--- src/rtl/tensor_scalar_add_collector_pkg.sv ---
// rtl/tensor_scalar_add_collector_pkg.sv - shared state encoding and float32 field positions for the result collector
package tensor_scalar_add_collector_pkg;

    localparam logic [1:0] COLLECTOR_IDLE    = 2'd0;
    localparam logic [1:0] COLLECTOR_COLLECT = 2'd1;
    localparam logic [1:0] COLLECTOR_DRAIN   = 2'd2;
    localparam logic [1:0] COLLECTOR_DONE    = 2'd3;

    typedef enum logic [1:0] {
        ST_IDLE    = COLLECTOR_IDLE,
        ST_COLLECT = COLLECTOR_COLLECT,
        ST_DRAIN   = COLLECTOR_DRAIN,
        ST_DONE    = COLLECTOR_DONE
    } collector_state_t;

    localparam int EXP_MSB = 30;
    localparam int EXP_LSB = 23;
    localparam int MAN_MSB = 22;

endpackage

--- src/rtl/tensor_scalar_result_fifo.sv ---
// rtl/tensor_scalar_result_fifo.sv - synchronous result FIFO holding data plus a per-entry last flag
module tensor_scalar_result_fifo #(
    parameter int  W     = 32,
    parameter int  DEPTH = 4,
    localparam int AW    = $clog2(DEPTH),
    localparam int CW    = AW + 1
) (
    input  logic          clk,
    input  logic          rstnn,
    input  logic          clear,
    input  logic          push,
    input  logic [W-1:0]  push_data,
    input  logic          push_last,
    input  logic          pop,
    output logic [W-1:0]  head_data,
    output logic          head_last,
    output logic [CW-1:0] count,
    output logic          full,
    output logic          empty
);

    logic [W-1:0]  mem_data [DEPTH];
    logic          mem_last [DEPTH];
    logic [AW-1:0] wr_ptr;
    logic [AW-1:0] rd_ptr;
    logic          do_push;
    logic          do_pop;

    assign empty     = (count == '0);
    assign full      = (count == CW'(DEPTH));
    assign do_pop    = pop & ~empty;
    // A pop frees the slot this cycle, so a push into a full FIFO still lands
    assign do_push   = push & (~full | do_pop);
    assign head_data = mem_data[rd_ptr];
    assign head_last = mem_last[rd_ptr];

    always_ff @(posedge clk) begin
        if (do_push) begin
            mem_data[wr_ptr] <= push_data;
            mem_last[wr_ptr] <= push_last;
        end
    end

    always_ff @(posedge clk or negedge rstnn) begin
        if (!rstnn) begin
            wr_ptr <= '0;
            rd_ptr <= '0;
            count  <= '0;
        end else if (clear) begin
            wr_ptr <= '0;
            rd_ptr <= '0;
            count  <= '0;
        end else begin
            if (do_push) wr_ptr <= wr_ptr + AW'(1);
            if (do_pop)  rd_ptr <= rd_ptr + AW'(1);
            case ({do_push, do_pop})
                2'b10:   count <= count + CW'(1);
                2'b01:   count <= count - CW'(1);
                default: count <= count;
            endcase
        end
    end

endmodule

--- src/rtl/tensor_scalar_add_collector.sv ---
// rtl/tensor_scalar_add_collector.sv - collects add/sub results into a FIFO per job; float status under TENSOR_COLLECTOR_FLOAT_STATUS_EN
module tensor_scalar_add_collector
    import tensor_scalar_add_collector_pkg::*;
#(
    parameter int BW_TENSOR_SCALAR = 32,
    parameter int FIFO_DEPTH       = 4,
    parameter int BW_COUNT         = 16
) (
    input  logic                        clk,
    input  logic                        rstnn,
    input  logic                        clear,
    input  logic                        start,
    input  logic [BW_COUNT-1:0]         cfg_length,
    input  logic                        is_float,
    output logic                        adder_enable,
    input  logic                        in_valid,
    input  logic [BW_TENSOR_SCALAR-1:0] in_result,
    output logic                        out_valid,
    input  logic                        out_ready,
    output logic [BW_TENSOR_SCALAR-1:0] out_data,
    output logic                        out_last,
    output logic                        done,
    output logic                        err_unexpect,
    output logic                        nan_seen,
    output logic                        inf_seen
);

    localparam int CW = $clog2(FIFO_DEPTH) + 1;

    collector_state_t    state_q, state_d;
    logic [BW_COUNT-1:0] remaining_q;
    logic [CW-1:0]       fifo_count;
    logic                fifo_full;
    logic                fifo_empty;
    logic                push;
    logic                pop;
    logic                push_last;

    assign adder_enable = (state_q == ST_COLLECT) && !fifo_full;
    assign push         = in_valid & adder_enable;
    assign out_valid    = ~fifo_empty;
    assign pop          = out_valid & out_ready;
    assign push_last    = (remaining_q == BW_COUNT'(1));
    assign done         = (state_q == ST_DONE);

    tensor_scalar_result_fifo #(
        .W     (BW_TENSOR_SCALAR),
        .DEPTH (FIFO_DEPTH)
    ) u_fifo (
        .clk       (clk),
        .rstnn     (rstnn),
        .clear     (clear),
        .push      (push),
        .push_data (in_result),
        .push_last (push_last),
        .pop       (pop),
        .head_data (out_data),
        .head_last (out_last),
        .count     (fifo_count),
        .full      (fifo_full),
        .empty     (fifo_empty)
    );

    always_comb begin
        state_d = state_q;
        case (state_q)
            ST_IDLE: begin
                if (start) state_d = (cfg_length != '0) ? ST_COLLECT : ST_DONE;
            end
            ST_COLLECT: begin
                if (push && push_last) state_d = ST_DRAIN;
            end
            ST_DRAIN: begin
                if (fifo_empty || (fifo_count == CW'(1) && pop)) state_d = ST_DONE;
            end
            ST_DONE: state_d = ST_IDLE;
            default: state_d = ST_IDLE;
        endcase
    end

    always_ff @(posedge clk or negedge rstnn) begin
        if (!rstnn) begin
            state_q      <= ST_IDLE;
            remaining_q  <= '0;
            err_unexpect <= 1'b0;
        end else if (clear) begin
            state_q      <= ST_IDLE;
            remaining_q  <= '0;
            err_unexpect <= 1'b0;
        end else begin
            state_q <= state_d;
            if (state_q == ST_IDLE && start) remaining_q <= cfg_length;
            else if (push)                   remaining_q <= remaining_q - BW_COUNT'(1);
            if (in_valid && state_q != ST_COLLECT) err_unexpect <= 1'b1;
        end
    end

`ifdef TENSOR_COLLECTOR_FLOAT_STATUS_EN
    logic special;
    assign special = push && is_float && (&in_result[EXP_MSB:EXP_LSB]);

    always_ff @(posedge clk or negedge rstnn) begin
        if (!rstnn) begin
            nan_seen <= 1'b0;
            inf_seen <= 1'b0;
        end else if (clear) begin
            nan_seen <= 1'b0;
            inf_seen <= 1'b0;
        end else if (special) begin
            if (|in_result[MAN_MSB:0]) nan_seen <= 1'b1;
            else                       inf_seen <= 1'b1;
        end
    end
`else
    logic unused_float;
    assign unused_float = is_float;
    assign nan_seen     = 1'b0;
    assign inf_seen     = 1'b0;
`endif

endmodule
--- config.mk ---
export PLATFORM = asap7
export DESIGN_NAME = tensor_scalar_add_collector
export DESIGN_NICKNAME = d
export VERILOG_FILES = /design/src/rtl/tensor_scalar_add_collector_pkg.sv /design/src/rtl/tensor_scalar_result_fifo.sv /design/src/rtl/tensor_scalar_add_collector.sv
export SDC_FILE = /design/constraint.sdc
export NUM_CORES = 1
export LEC_CHECK = 0
export ABC_AREA = 1
export BUFFER_PORTS_ARGS = -buffer_cell BUFx2_ASAP7_75t_R
export CAP_MARGIN = 20
export CORE_MARGIN = 0.75
export CORE_UTILIZATION = 54
export CORNER = BC
export CTS_BUF_LIST = BUFx16f_ASAP7_75t_R
export DETAILED_ROUTE_END_ITERATION = 10
export PLACE_DENSITY = 0.79
export RECOVER_POWER = 100
export REMOVE_ABC_BUFFERS = 1
export SLEW_MARGIN = 10
export SYNTH_ARGS = -nofsm -noshare
export SYNTH_HDL_FRONTEND = slang
export SYNTH_SLANG_ARGS = --single-unit
--- constraint.sdc ---
# times in ps, capacitances in fF
create_clock -name clk -period 225 [get_ports clk]
set_input_delay 33.75 -clock clk [delete_from_list [all_inputs] [get_ports clk]]
set_output_delay 33.75 -clock clk [all_outputs]
set_load 5 [all_outputs]
### Word level (Yosys, flattened, before mapping)

Memory sizes are Yosys's and may differ from the RTL's.
Index checks and enable logic that the tools add are counted.

* bits in registers: 26
* bits in writable memories: 132
* input bits: 55
* output and inout bits: 39
* logic and storage cells: 67
* memories kept: 2

Memory list
* u_fifo.mem_data: depth 4, bits a word 32, rd ports 1, clocked after memory_dff 0, write ports 1, line tensor_scalar_result_fifo.sv:22 `logic [W-1:0] mem_data [DEPTH];`
* u_fifo.mem_last: depth 4, bits a word 1, rd ports 1, clocked after memory_dff 0, write ports 1, line tensor_scalar_result_fifo.sv:23 `logic mem_last [DEPTH];`

* add/sub/neg operators: 5
* equality and inequality tests: 12
* multiplexer cells: 19
* bitwise operators: 7
* reductions and logical operators: 16

Operators by type and width (number)
* $mux 16: 3
* $mux 2: 9
* $eq 16x1->1 const B: 1
* $reduce_bool 16->1: 1
* $sub 16x1->16 const B: 1
* $pmux 2 s4: 1
* $eq 2x2->1 const B: 3
* $ne 3x3->1 const B: 2
* $pmux 3 s2: 1
* $reduce_bool 2->1: 3
* $reduce_bool 3->1: 2
* $logic_and 1x1->1: 5
* $add 2x1->2 const B: 2
* $and 1x1->1: 4
* $eq 2x1->1 const B: 2
* $mux 1: 4
* $add 3x1->3 const B: 1
* $eq 3x1->1 const B: 1
* $eq 3x3->1 const B: 1
* $logic_not 3->1: 1
* $mux 3: 1
* $ne 3x2->1 const B: 1
* $reduce_and 3->1: 1
* $sub 3x1->3 const B: 1
* other kinds (6): 7

### Depth between registers and ports, before layout

Gate-level depths: netlist of run 1.

* depth in word-level cells: 9
* gate-level depth with buffers: 10
* depth with buffers taken out: 10

### Cells and area by module

Synthesis of run 1 repeated with hierarchy kept, for this count alone.

* cell total of the unflattened synthesis: 879
* area total of the unflattened synthesis: 115.926 sq um

Modules (own cells, without submodules)
* tensor_scalar_result_fifo: times used 1, cells an instance 670, area each 91.198 sq um, seq. area each 41.145 sq um
* tensor_scalar_add_collector: times used 1, cells an instance 209, area each 24.728 sq um, seq. area each 7.203 sq um

### Worst setup path after synthesis of run 1

Ideal clock, no wire load.

* path type: register to register
* from: reg state_q[1]
* to: mem u_fifo.mem_data[1][7]
* setup time: 15.1 ps
* data arrival time: 204.8 ps
* data required time: 209.9 ps
* slack: 5.1 ps
* cell stages (with the launch flop): 9
* path buffers: 2
* period minus slack after synthesis: 219.9 ps
* cells stage by stage: DFFASRHQNx1 INVx4 NOR2x2 OAI21x1 OR4x1 BUFx3 BUFx3 NAND2x1 OA21x2

* cells in the longest elaborated chain, start to end: 6

RTL lines
* start, declared: line tensor_scalar_add_collector.sv:30 `collector_state_t state_q, state_d;`
* start signal, assigned: line tensor_scalar_add_collector.sv:91 `state_q <= state_d;`
* $eq 2x1->1: line tensor_scalar_add_collector.sv:39 `assign adder_enable = (state_q == ST_COLLECT) && !fifo_full;`
* $logic_and 1x1->1: line tensor_scalar_add_collector.sv:39
* $and 1x1->1: line tensor_scalar_add_collector.sv:40 `assign push = in_valid & adder_enable;`
* $and 1x1->1: line tensor_scalar_result_fifo.sv:33 `assign do_push = push & (~full | do_pop);`
* $mux 1: line tensor_scalar_result_fifo.sv:38 `if (do_push) begin`
* $mux 1 (implied by the code): line tensor_scalar_result_fifo.sv:39 `mem_data[wr_ptr] <= push_data;`
* end, declared: line tensor_scalar_result_fifo.sv:22

Every way passes these cells.

### Final worst setup path of run 1

* from: reg u_fifo.rd_ptr[0]
* to: out out_last

* cells in the longest elaborated chain, start to end: 1

RTL lines
* start, declared: line tensor_scalar_result_fifo.sv:25 `logic [AW-1:0] rd_ptr;`
* start signal, assigned: line tensor_scalar_result_fifo.sv:55 `if (do_pop) rd_ptr <= rd_ptr + AW'(1);`
* $mem_v2 4x1
* end, declared: line tensor_scalar_add_collector.sv:21 `output logic out_last,`

Every way passes these cells.

==> results of run 1 <==
synthesized netlist by cell type (2+ instances only):
library cell / instances
NOR2x2: 2
AO21x2: 10
INVx1: 31
AOI22x1: 2
NOR2x1: 59
DFFHQNx1: 132
BUFx2: 43
AO21x1: 167
OR2x2: 3
OAI22x1: 8
NOR3x1: 2
DFFASRHQNx1: 26
AND3x1: 7
OAI21x1: 16
BUFx3: 13
OA21x2: 104
XOR2x2: 4
NAND2x1: 176
OR4x1: 21
BUFx12f: 2
AND2x2: 7
AOI21x1: 17
NAND3x1: 3
power by group through the flow:
| stage | sequential, uW | clock, uW | combinational (uW) |
|---|---|---|---|
| floorplan | 1870 | 0 | 1880 |
| global placement | 1840 | 0 | 2310 |
| detailed placement | 1840 | 0 | 2330 |
| CTS | 1810 | 1320 | 2490 |
| global route | 1830 | 1360 | 2570 |
| finish | 1810 | 1310 | 2460 |
registers in the layout, summed over array words and instances, names as in the netlist:
register         cells
u_fifo.rd_ptr        2
remaining_q         16
state_q              2
u_fifo.mem_last      4
u_fifo.mem_data    128
u_fifo.wr_ptr        2
u_fifo.count         3
err_unexpect         1
through the flow:
stage | setup WS, ps | util (%) | instance area (um^2) | hold WS, ps
after global placement | 15.5 | 59.3 | 122 | 42.2
final | -13.2 | 64.2 | 133 | 0.544
after floorplan | -223 | - | 109 | 16.8
after detailed placement | 13.1 | 59.3 | 122 | 42.9
after global routing | -18.7 | 64.2 | 133 | 0.746
after CTS | -9.72 | 64.5 | 133 | 0.284
cells by family after synthesis:
| logic type | synth area share [%] |
|---|---|
| AO/OA/AOI/OAI | 27.9 |
| XOR/XNOR | 0.709 |
| buffers and inverters | 5.76 |
| flip-flops | 42.7 |
| other | 0.0773 |
| AND/OR/NAND/NOR | 22.8 |
timing repair:
item / in CTS / in global routing
endpoints found under the hold margin: 0 / 0
setup buffers: 4 / 0
setup endpoints to repair: 33 / 33
cloned: 5 / 0
hold buffers: 0 / 0
gates resized for setup: 58 / 0
pin swaps: 25 / 5
path summary, 6_finish.rpt:
| path | from | endpoint | slack, ps | depth (start not counted) |
|---|---|---|---|---|
| max | u_fifo.rd_ptr[0] | out_last | -13 | 7 |
| min | rstnn | remaining_q[1] | 0.5 | 1 |
| max reg2reg | state_q[1] | u_fifo.mem_data[3][5] | -5 | 8 |
| min reg2reg | remaining_q[3] | remaining_q[3] | 43 | 1 |
| max in group asynchronous | rstnn | u_fifo.wr_ptr[1] | 201 | 1 |
| min in group clk | in_result[17] | u_fifo.mem_data[2][17] | 3 | 2 |
placed cells by master, fill, tap and decap left out, types with 17 or more instances in the layout:
master / count
AO21x1: 167
AOI21x1: 17
BUFx16f: 18
BUFx2: 67
BUFx3: 49
DFFASRHQNx1: 26
DFFHQNx1: 132
INVx1: 31
NAND2x1: 176
NOR2x1: 61
OA21x2: 104
OR4x1: 18
TIEHIx1: 26
worst reg2reg max path, stage by stage, from the launching register on:
cell         delay, ps
DFFASRHQNx1         49
INVx4                7
NOR2x1              13
OAI21x1             20
NOR2x1              27
AND3x1              34
BUFx6f              24
NOR2x1              34
AO21x1              18
area by class of cell:
type	count	area (um^2)
well taps	106	3.09
clock inverters	14	2.83
fillers	1072	73.8
inverters	34	1.63
repair buffers	130	11.7
tie cells	28	1.22
flip-flops and latches	158	48.3
multi-input cells	613	58.0
clock buffers	18	5.77
layer usage:
layer / vias to the layer above / wire length, um / global-route usage [%]
M7: - / 0 / 0
M6: 0 / 0 / 0
M5: 0 / 41 / 2.24
M4: 53 / 228 / 3.13
M3: 429 / 997 / 19.9
M2: 4241 / 842 / 24.3
M1: 3110 / - / -
==> results.py, run 1 <==
metrics = {
    "run_status": {
        "status": "finished with violations",
        "violations": "setup timing",
    },
    "setup_path": {
        "crit_slowest_cell": "DFFASRHQNx1",
        "path_class": "flip-flop to primary output",
        "path_cells": "BUFx3 -> INVx5 -> BUFx6f -> AO21x1 -> AO21x1 -> NAND2x1 -> BUFx3",
        "cp_num_buf_inv": 4,
        "critPathMaxFanout": 8,
        "crit_arrival_ps": 204,
        "cp-end-kind": "primary output",
        "startpoint_type": "flip-flop",
        "slowest_delay_ps": 46,
        "crit_required_ps": 191,
        "cpLargestDelayFamily": "buffers and inverters",
    },
    "clock_network": {
        "cts_root_buf": "BUFx16f",
        "clock_latency_ps": 46,
        "htreeDepth": 4,
        "cts.sinks": 158,
        "clkTransAtPathRegs_ps": 10,
        "cts_buffer_depth": 2,
        "cts_tree": "built",
        "cts_buffers": 17,
    },
    "logic_synthesis": {
        "yosysTopAreaCellShare_pct": 34.0,
        "ys_ff_latch": 158,
        "async_flop_share_pct": 16.5,
        "synthesis.area_um2": 113,
        "yosysSeqAreaShare_pct": 42.7,
        "synth_cells": 866,
        "synth_cell_types": 34,
        "ys_top_cells_by_area": "DFFHQNx1 (34%), NAND2x1 (14%), AO21x1 (13%)",
        "yosysWarnings": 1,
        "synth_top_area_cell": "DFFHQNx1",
        "ys.flop_type": "DFFHQNx1",
        "avgSynthCellArea_um2": 0.131,
    },
    "sta": {
        "slew_headroom_pct": 70.1,
        "setup_ws_ps": -13.2,
        "max_freq_ghz": 4.20,
        "final_hold_viol_count": 0,
        "fin_crit_sh_pct": 106,
        "period_needed_ps": 238,
        "drv_slew": 0,
        "setup_tns_ps": -340,
        "fin_skew_ps": 4.97,
        "setup_viol": 44,
        "worstMarginPinSlew_ps": 95.8,
        "rsz0062_at_grt": "yes",
    },
    "floorplan": {
        "start_util_pct": 54.8,
        "die_y_um": 16.0,
        "die_w_um": 16.0,
        "io_pins": 94,
        "core-area_um2": 206,
        "std_cell_rows": 53,
        "die-area_um2": 255,
    },
    "grt": {
        "grt_max_degree": 37,
        "grt_pass1_wl_mm": 3.45,
        "grtUsageTotal_pct": 10.2,
        "grt_pass1_vias": 7294,
        "grt_overflow": 0,
    },
    "route": {
        "drt_wl_total_mm": 2.11,
        "antenna_left": 0,
        "routedWlPerCell_um": 1.92,
        "via_per_inst": 7.11,
        "dr.pass1.iters": 2,
        "drt-initial-drc-count": 138,
        "drc": 0,
        "vias": 7833,
    },
    "final_layout": {
        "syn2layout_area_growth_pct": 17.2,
        "drive_above_1_share_pct": 29.9,
        "num_antenna_cells": 0,
        "instances_no_fill": 1101,
        "final_nets": 1037,
    },
    "power_and_ir_drop": {
        "p_leak_uw": 0.0816,
        "switching_share_pct": 36.2,
        "p_per_area_mw_per_mm2": 42200,
        "power_frac_seq_pct": 32.4,
        "peakVddDrop_uv": 13300,
        "switching_power_uw": 2020,
        "power.internal_uw": 3570,
        "pwr-share-clk_pct": 23.5,
        "total_power_uw": 5590,
        "pwr-share-comb_pct": 44.1,
    },
    "place": {
        "hpwl_mm": 1.31,
        "portBuffers": 90,
        "routabilityCongestion": 0.553,
        "dp.cells": 1060,
    },
    "min_path": {
        "hold_path.class": "input pin to async pin",
    },
    "flow_run": {
        "drv_cap": 0,
    },
}
Note: power is estimated with default switching activity, not from simulation.
==> run 2, diff against run 1 <==
--- a/config.mk
+++ b/config.mk
@@ -16,6 +16,7 @@
 export PLACE_DENSITY = 0.79
 export RECOVER_POWER = 100
 export REMOVE_ABC_BUFFERS = 1
+export SETUP_SLACK_MARGIN = 50.0
 export SLEW_MARGIN = 10
 export SYNTH_ARGS = -nofsm -noshare
 export SYNTH_HDL_FRONTEND = slang
==> run 2 against run 1 <==
  * The run ends with hold timing, setup timing unresolved
  * Die area did not move
  * Total power up 7.6%
  * Count of clock-buffer cells in the layout unchanged
  * Flip-flop and latch count did not move
  * Routed wire length increased by 31%
  * Clock power about the same
  * First-iteration DRC count increased by 22%
  * Global-route usage up 2.2 points
  * Combinational power is 13% higher
  * Critical endpoint is now out_data[2]
==> results.py, run 2 (synthesis gave the netlist of run 1 again) <==
metrics = {
    "run_status": {
        "status": "finished with violations",
        "violations": "hold timing, setup timing",
    },
    "setup_path": {
        "cp-end-kind": "primary output",
        "path_cells": "BUFx3 -> INVx5 -> BUFx12f -> AO21x1 -> AO21x1 -> NAND2x1 -> BUFx3",
        "crit_slowest_cell": "DFFASRHQNx1",
        "cp_num_buf_inv": 4,
        "crit_arrival_ps": 217,
        "path_class": "flip-flop to primary output",
        "crit_required_ps": 191,
        "slowest_delay_ps": 47,
        "startpoint_type": "flip-flop",
        "critPathMaxFanout": 9,
        "cpLargestDelayFamily": "buffers and inverters",
    },
    "power_and_ir_drop": {
        "peakVddDrop_uv": 13200,
        "p_leak_uw": 0.110,
        "p_per_area_mw_per_mm2": 39700,
    },
    "route": {
        "antenna_left": 0,
        "drt_wl_total_mm": 2.76,
        "drt-initial-drc-count": 168,
        "dr.pass1.iters": 4,
        "vias": 8642,
        "routedWlPerCell_um": 2.33,
        "via_per_inst": 7.29,
        "drc": 0,
    },
    "sta": {
        "max_freq_ghz": 3.99,
        "slew_headroom_pct": 68.7,
        "setup_ws_ps": -25.5,
        "worst_hold_slack_ps": -1.25,
        "setup_tns_ps": -853,
        "setup_viol": 73,
        "period_needed_ps": 251,
        "final_hold_viol_count": 10,
        "fin_crit_sh_pct": 111,
        "worstMarginPinSlew_ps": 100,
        "fin_skew_ps": 13.0,
        "drv_slew": 0,
        "rsz0062_at_grt": "yes",
    },
    "clock_network": {
        "clock_latency_ps": 53,
        "htreeDepth": 4,
        "cts_tree": "built",
        "cts.sinks": 158,
        "cts_buffer_depth": 2,
        "cts_root_buf": "BUFx16f",
        "clkTransAtPathRegs_ps": 15,
        "cts_buffers": 17,
    },
    "grt": {
        "grtUsageTotal_pct": 12.3,
        "grt_overflow": 0,
        "grt_pass1_vias": 8056,
        "grt_pass1_wl_mm": 4.06,
        "grt_max_degree": 34,
    },
    "floorplan": {
        "die_w_um": 16.0,
        "core-area_um2": 206,
        "die_y_um": 16.0,
        "io_pins": 94,
        "std_cell_rows": 53,
        "start_util_pct": 54.8,
        "die-area_um2": 255,
    },
    "final_layout": {
        "num_antenna_cells": 0,
        "syn2layout_area_growth_pct": 33.8,
        "layout_commonest_cell": "AO21x1",
        "top_regs": "u_fifo.mem_data: 128 flops, remaining_q: 16 flops, u_fifo.mem_last: 4 flops",
        "drive_above_1_share_pct": 45.8,
        "largest_register": "u_fifo.mem_data",
        "largest_reg_flops": 128,
        "final_cell_mix": "AO21x1 (167), DFFHQNx1 (132), OA21x2 (104)",
        "final_nets": 1121,
        "final_util_pct": 73.4,
    },
    "place": {
        "routabilityCongestion": 0.553,
        "portBuffers": 90,
        "hpwl_mm": 1.31,
    },
    "flow_run": {
        "drv_cap": 0,
    },
    "min_path": {
        "hold_path.class": "input pin to flip-flop",
    },
}
[run 2: worst register-to-register path: cells and delay by family, from the launching register on]
family,cells,stage delay (ps)
AO/OA/AOI/OAI,2,34
AND/OR/NAND/NOR,4,75
buffers and inverters,4,76
flip-flops,1,42
[run 2: layout make-up]
class	count	area [um^2]
multi-input combinational	613	64.5
fill	854	54.9
sequential	158	48.3
timing repair buffer	214	23.9
clock buffer	18	5.77
tap	106	3.09
clock inverter	14	2.83
inverter	34	1.69
tie	28	1.22
[run 2: routing by layer]
layer	vias up	GRT usage (%)	wire [um]
M1	3278	-	-
M7	-	0	0
M6	0	0	0
M5	0	2.56	63
M4	74	2.96	331
M3	627	26.1	1420
M2	4663	28.1	941
[run 2: path summary, 6_finish.rpt]
kind,start,endpoint,slack [ps],cells past startpoint
min in group asynchronous,rstnn,remaining_q[1],-0.08,1
max in group asynchronous,rstnn,remaining_q[10],198,1
worst max-delay path,u_fifo.rd_ptr[0],out_data[2],-26,7
worst min-delay path,in_result[14],u_fifo.mem_data[1][14],-1,2
worst max register to register,state_q[0],u_fifo.mem_data[3][28],-12,10
worst min register to register,remaining_q[3],remaining_q[3],43,1
[run 2: what timing repair did]
item / CTS / global route
hold buffers: 1 / 6
pin swaps: 78 / 39
resized for setup: 246 / 68
setup buffers: 37 / 12
hold endpoints to repair: 1 / 14
setup endpoints to repair: 188 / 192
cloned: 31 / 6
[run 2: stage by stage]
step / power [uW] / hold WS, ps / cell area, um^2 / setup WS, ps / std cells
final: 6010 / -1.25 / 151 / -25.5 / 1185
after global routing: 6160 / -0.0651 / 151 / -24.3 / 1185
after CTS: 5890 / 0.284 / 148 / -9.72 / 1161
after detailed placement: 4170 / 42.9 / 122 / 13.1 / 1060
after global placement: 4150 / 42.2 / 122 / 15.5 / 1060
after floorplan: 3760 / 16.8 / 109 / -223 / 833
[run 2: power breakdown]
group          internal, uW  switching, uW
combinational          1430           1360
clock                   781            548
sequential             1570            329
total                  3780           2230
==> run 3, diff against run 2 <==
--- a/config.mk
+++ b/config.mk
@@ -9,12 +9,12 @@
 export BUFFER_PORTS_ARGS = -buffer_cell BUFx2_ASAP7_75t_R
 export CAP_MARGIN = 20
 export CORE_MARGIN = 0.75
-export CORE_UTILIZATION = 54
+export CORE_UTILIZATION = 45
 export CORNER = BC
 export CTS_BUF_LIST = BUFx16f_ASAP7_75t_R
 export DETAILED_ROUTE_END_ITERATION = 10
-export PLACE_DENSITY = 0.79
-export RECOVER_POWER = 100
+export PLACE_DENSITY = 0.68
+export RECOVER_POWER = 25
 export REMOVE_ABC_BUFFERS = 1
 export SETUP_SLACK_MARGIN = 50.0
 export SLEW_MARGIN = 10
==> run 3 against run 2 <==
  * The flow finishes with violations (setup timing)
  * Worst setup slack improved by 15 ps
  * Core utilization is 12 points lower
  * Via count is 0.59% lower
  * Total power is 1.1% lower
  * Cell area up 0.82%
  * Worst hold slack improved by 3.4 ps
  * Critical path depth decreased by 2
  * Fmax grew 6.3%
  * Clock skew shrank 9.0 ps
  * Global-route usage down 1.6 points
  * Routed wire length shrank 2.5%
  * Flip-flop and latch count stayed put
  * Largest power group unchanged
==> results.py, run 3 (synthesis gave the netlist of run 1 again) <==
metrics = {
    "sta": {
        "slew_headroom_pct": 71.6,
        "period_needed_ps": 236,
        "max_freq_ghz": 4.24,
        "rsz0062_at_grt": "yes",
        "worst_hold_slack_ps": 2.16,
        "drv_slew": 0,
        "worstMarginPinSlew_ps": 90.9,
        "fin_crit_sh_pct": 105,
        "setup_ws_ps": -10.8,
        "final_hold_viol_count": 0,
        "fin_skew_ps": 3.92,
        "setup_viol": 33,
    },
    "route": {
        "dr.pass1.iters": 3,
        "via_per_inst": 7.16,
        "routedWlPerCell_um": 2.24,
        "vias": 8591,
        "drc": 0,
        "drt_wl_total_mm": 2.69,
        "drt-initial-drc-count": 95,
        "antenna_left": 0,
    },
    "floorplan": {
        "die_y_um": 17.4,
        "die-area_um2": 301,
        "core-area_um2": 248,
        "die_w_um": 17.4,
        "std_cell_rows": 58,
        "io_pins": 94,
        "start_util_pct": 45.7,
    },
    "setup_path": {
        "path_class": "flip-flop to primary output",
        "cp_common_cell": "AO21x1",
        "rrSetupSlack_ps": 8,
        "startpoint_type": "flip-flop",
        "crit_required_ps": 191,
        "slowest_delay_ps": 48,
        "reg2reg_depth": 8,
        "critPathMaxFanout": 33,
        "r2r-start": "state_q[1]",
        "crit_arrival_ps": 202,
        "crit_slowest_cell": "DFFASRHQNx1",
        "r2r-end": "u_fifo.mem_data[1][20]",
        "cp-end-kind": "primary output",
        "path_cells": "BUFx10 -> AO21x1 -> AO21x1 -> NAND2x1 -> BUFx3",
    },
    "clock_network": {
        "cts.sinks": 158,
        "cts_buffers": 17,
        "cts_buffer_depth": 2,
        "cts_tree": "built",
        "cts_root_buf": "BUFx16f",
        "clock_latency_ps": 46,
        "clkTransAtPathRegs_ps": 14,
        "htreeDepth": 4,
    },
    "run_status": {
        "violations": "setup timing",
        "status": "finished with violations",
    },
    "power_and_ir_drop": {
        "power_frac_seq_pct": 31.4,
        "power.internal_uw": 3750,
        "pwr-share-comb_pct": 46.8,
        "peakVddDrop_uv": 16200,
        "p_per_area_mw_per_mm2": 39000,
        "pwr-share-clk_pct": 21.8,
        "total_power_uw": 5950,
        "p_leak_uw": 0.113,
        "switching_power_uw": 2200,
        "switching_share_pct": 37.0,
    },
    "final_layout": {
        "largest_reg_flops": 128,
        "fin_area_um2": 153,
        "top_regs": "u_fifo.mem_data: 128 flops, remaining_q: 16 flops, u_fifo.mem_last: 4 flops",
        "drive_above_1_share_pct": 46.7,
        "syn2layout_area_growth_pct": 34.9,
        "num_antenna_cells": 0,
        "instances_no_fill": 1200,
        "final_nets": 1127,
        "fillCellCount": 1230,
        "final_cell_mix": "AO21x1 (167), DFFHQNx1 (132), OA21x2 (104)",
        "layout_commonest_cell": "AO21x1",
        "largest_register": "u_fifo.mem_data",
    },
    "place": {
        "dp.cells": 1075,
        "hpwl_mm": 1.39,
        "portBuffers": 90,
        "routabilityCongestion": 0.533,
        "pre_cts_slack_ps": 11.9,
        "postPlaceCellArea_um2": 123,
    },
    "min_path": {
        "hold_path.class": "input pin to flip-flop",
        "holdPathEnd": "u_fifo.mem_data[2][14]",
        "min_from": "in_result[14]",
        "whs_path_depth": 2,
    },
    "grt": {
        "grt_pass1_wl_mm": 4.07,
        "grt_max_degree": 34,
        "grt_overflow": 0,
        "grt_pass1_vias": 7864,
        "grtUsageTotal_pct": 10.7,
    },
    "flow_run": {
        "drv_cap": 0,
    },
}
==> run 3: how the worst max path moves through the flow <==
stage | startpoint | to | slack [ps] | cells after the start
floorplan | u_fifo.rd_ptr[0] | out_data[31] | -223 | 4
global placement | state_q[1] | remaining_q[10] | 13 | 10
detailed placement | state_q[1] | remaining_q[10] | 12 | 10
CTS | u_fifo.rd_ptr[0] | out_data[0] | -8 | 6
global route | u_fifo.rd_ptr[1] | out_data[24] | -16 | 5
finish | u_fifo.rd_ptr[1] | out_data[28] | -11 | 5
==> run 3: layer usage <==
layer	track usage (%)	vias to the layer above	wire, um	part of all wire, %
M2	25.7	4795	1060	39
M1	-	3294	-	-
M5	1.85	0	39	1.5
M4	2.72	54	234	8.7
M7	0	-	0	0
M3	22.0	448	1360	50
M6	0	0	0	0
==> run 3: power by group through the flow <==
stage / registers, uW / clock network [uW] / logic, uW
2_1_floorplan: 1870 / 0 / 1880
3_3_place_gp: 1840 / 0 / 2330
3_5_place_dp: 1840 / 0 / 2340
4_1_cts: 1830 / 1300 / 2690
5_1_grt: 1880 / 1340 / 2890
6_report: 1870 / 1300 / 2780
==> run 3: area by class of cell <==
cell class / count / area, um^2 / share of cell area [%]
tap: 116 / 3.38 / 2.22
tie: 28 / 1.22 / 0.802
sequential: 158 / 48.3 / 31.7
timing repair inverter: 1 / 0.0583 / 0.0382
timing repair buffer: 217 / 24.8 / 16.3
clock buffer: 17 / 5.45 / 3.57
clock inverter: 14 / 2.35 / 1.54
multi-input combinational: 615 / 65.2 / 42.7
inverter: 34 / 1.76 / 1.16
==> run 3: worst max-delay path: cells and delay by family, from the launching register on <==
family          cells  cell delay (ps)
compound gates      2               40
buf+inv             2               45
flops               1               48
simple gates        1               11
==> run 3: metrics by stage <==
step	TNS [ps]	utilization, %
after CTS	-175	59.3
after global placement	0	49.7
final	-245	61.6
after floorplan	-19938	-
after global routing	-425	61.6
after detailed placement	0	49.7
==> run 3: repair_timing <==
item,in CTS,in global routing
setup buffers,40,11
hold endpoints to repair,17,1
pin swaps,49,18
gates resized for setup,231,81
hold buffers,7,1
setup endpoints to repair,190,191
cloned,31,4
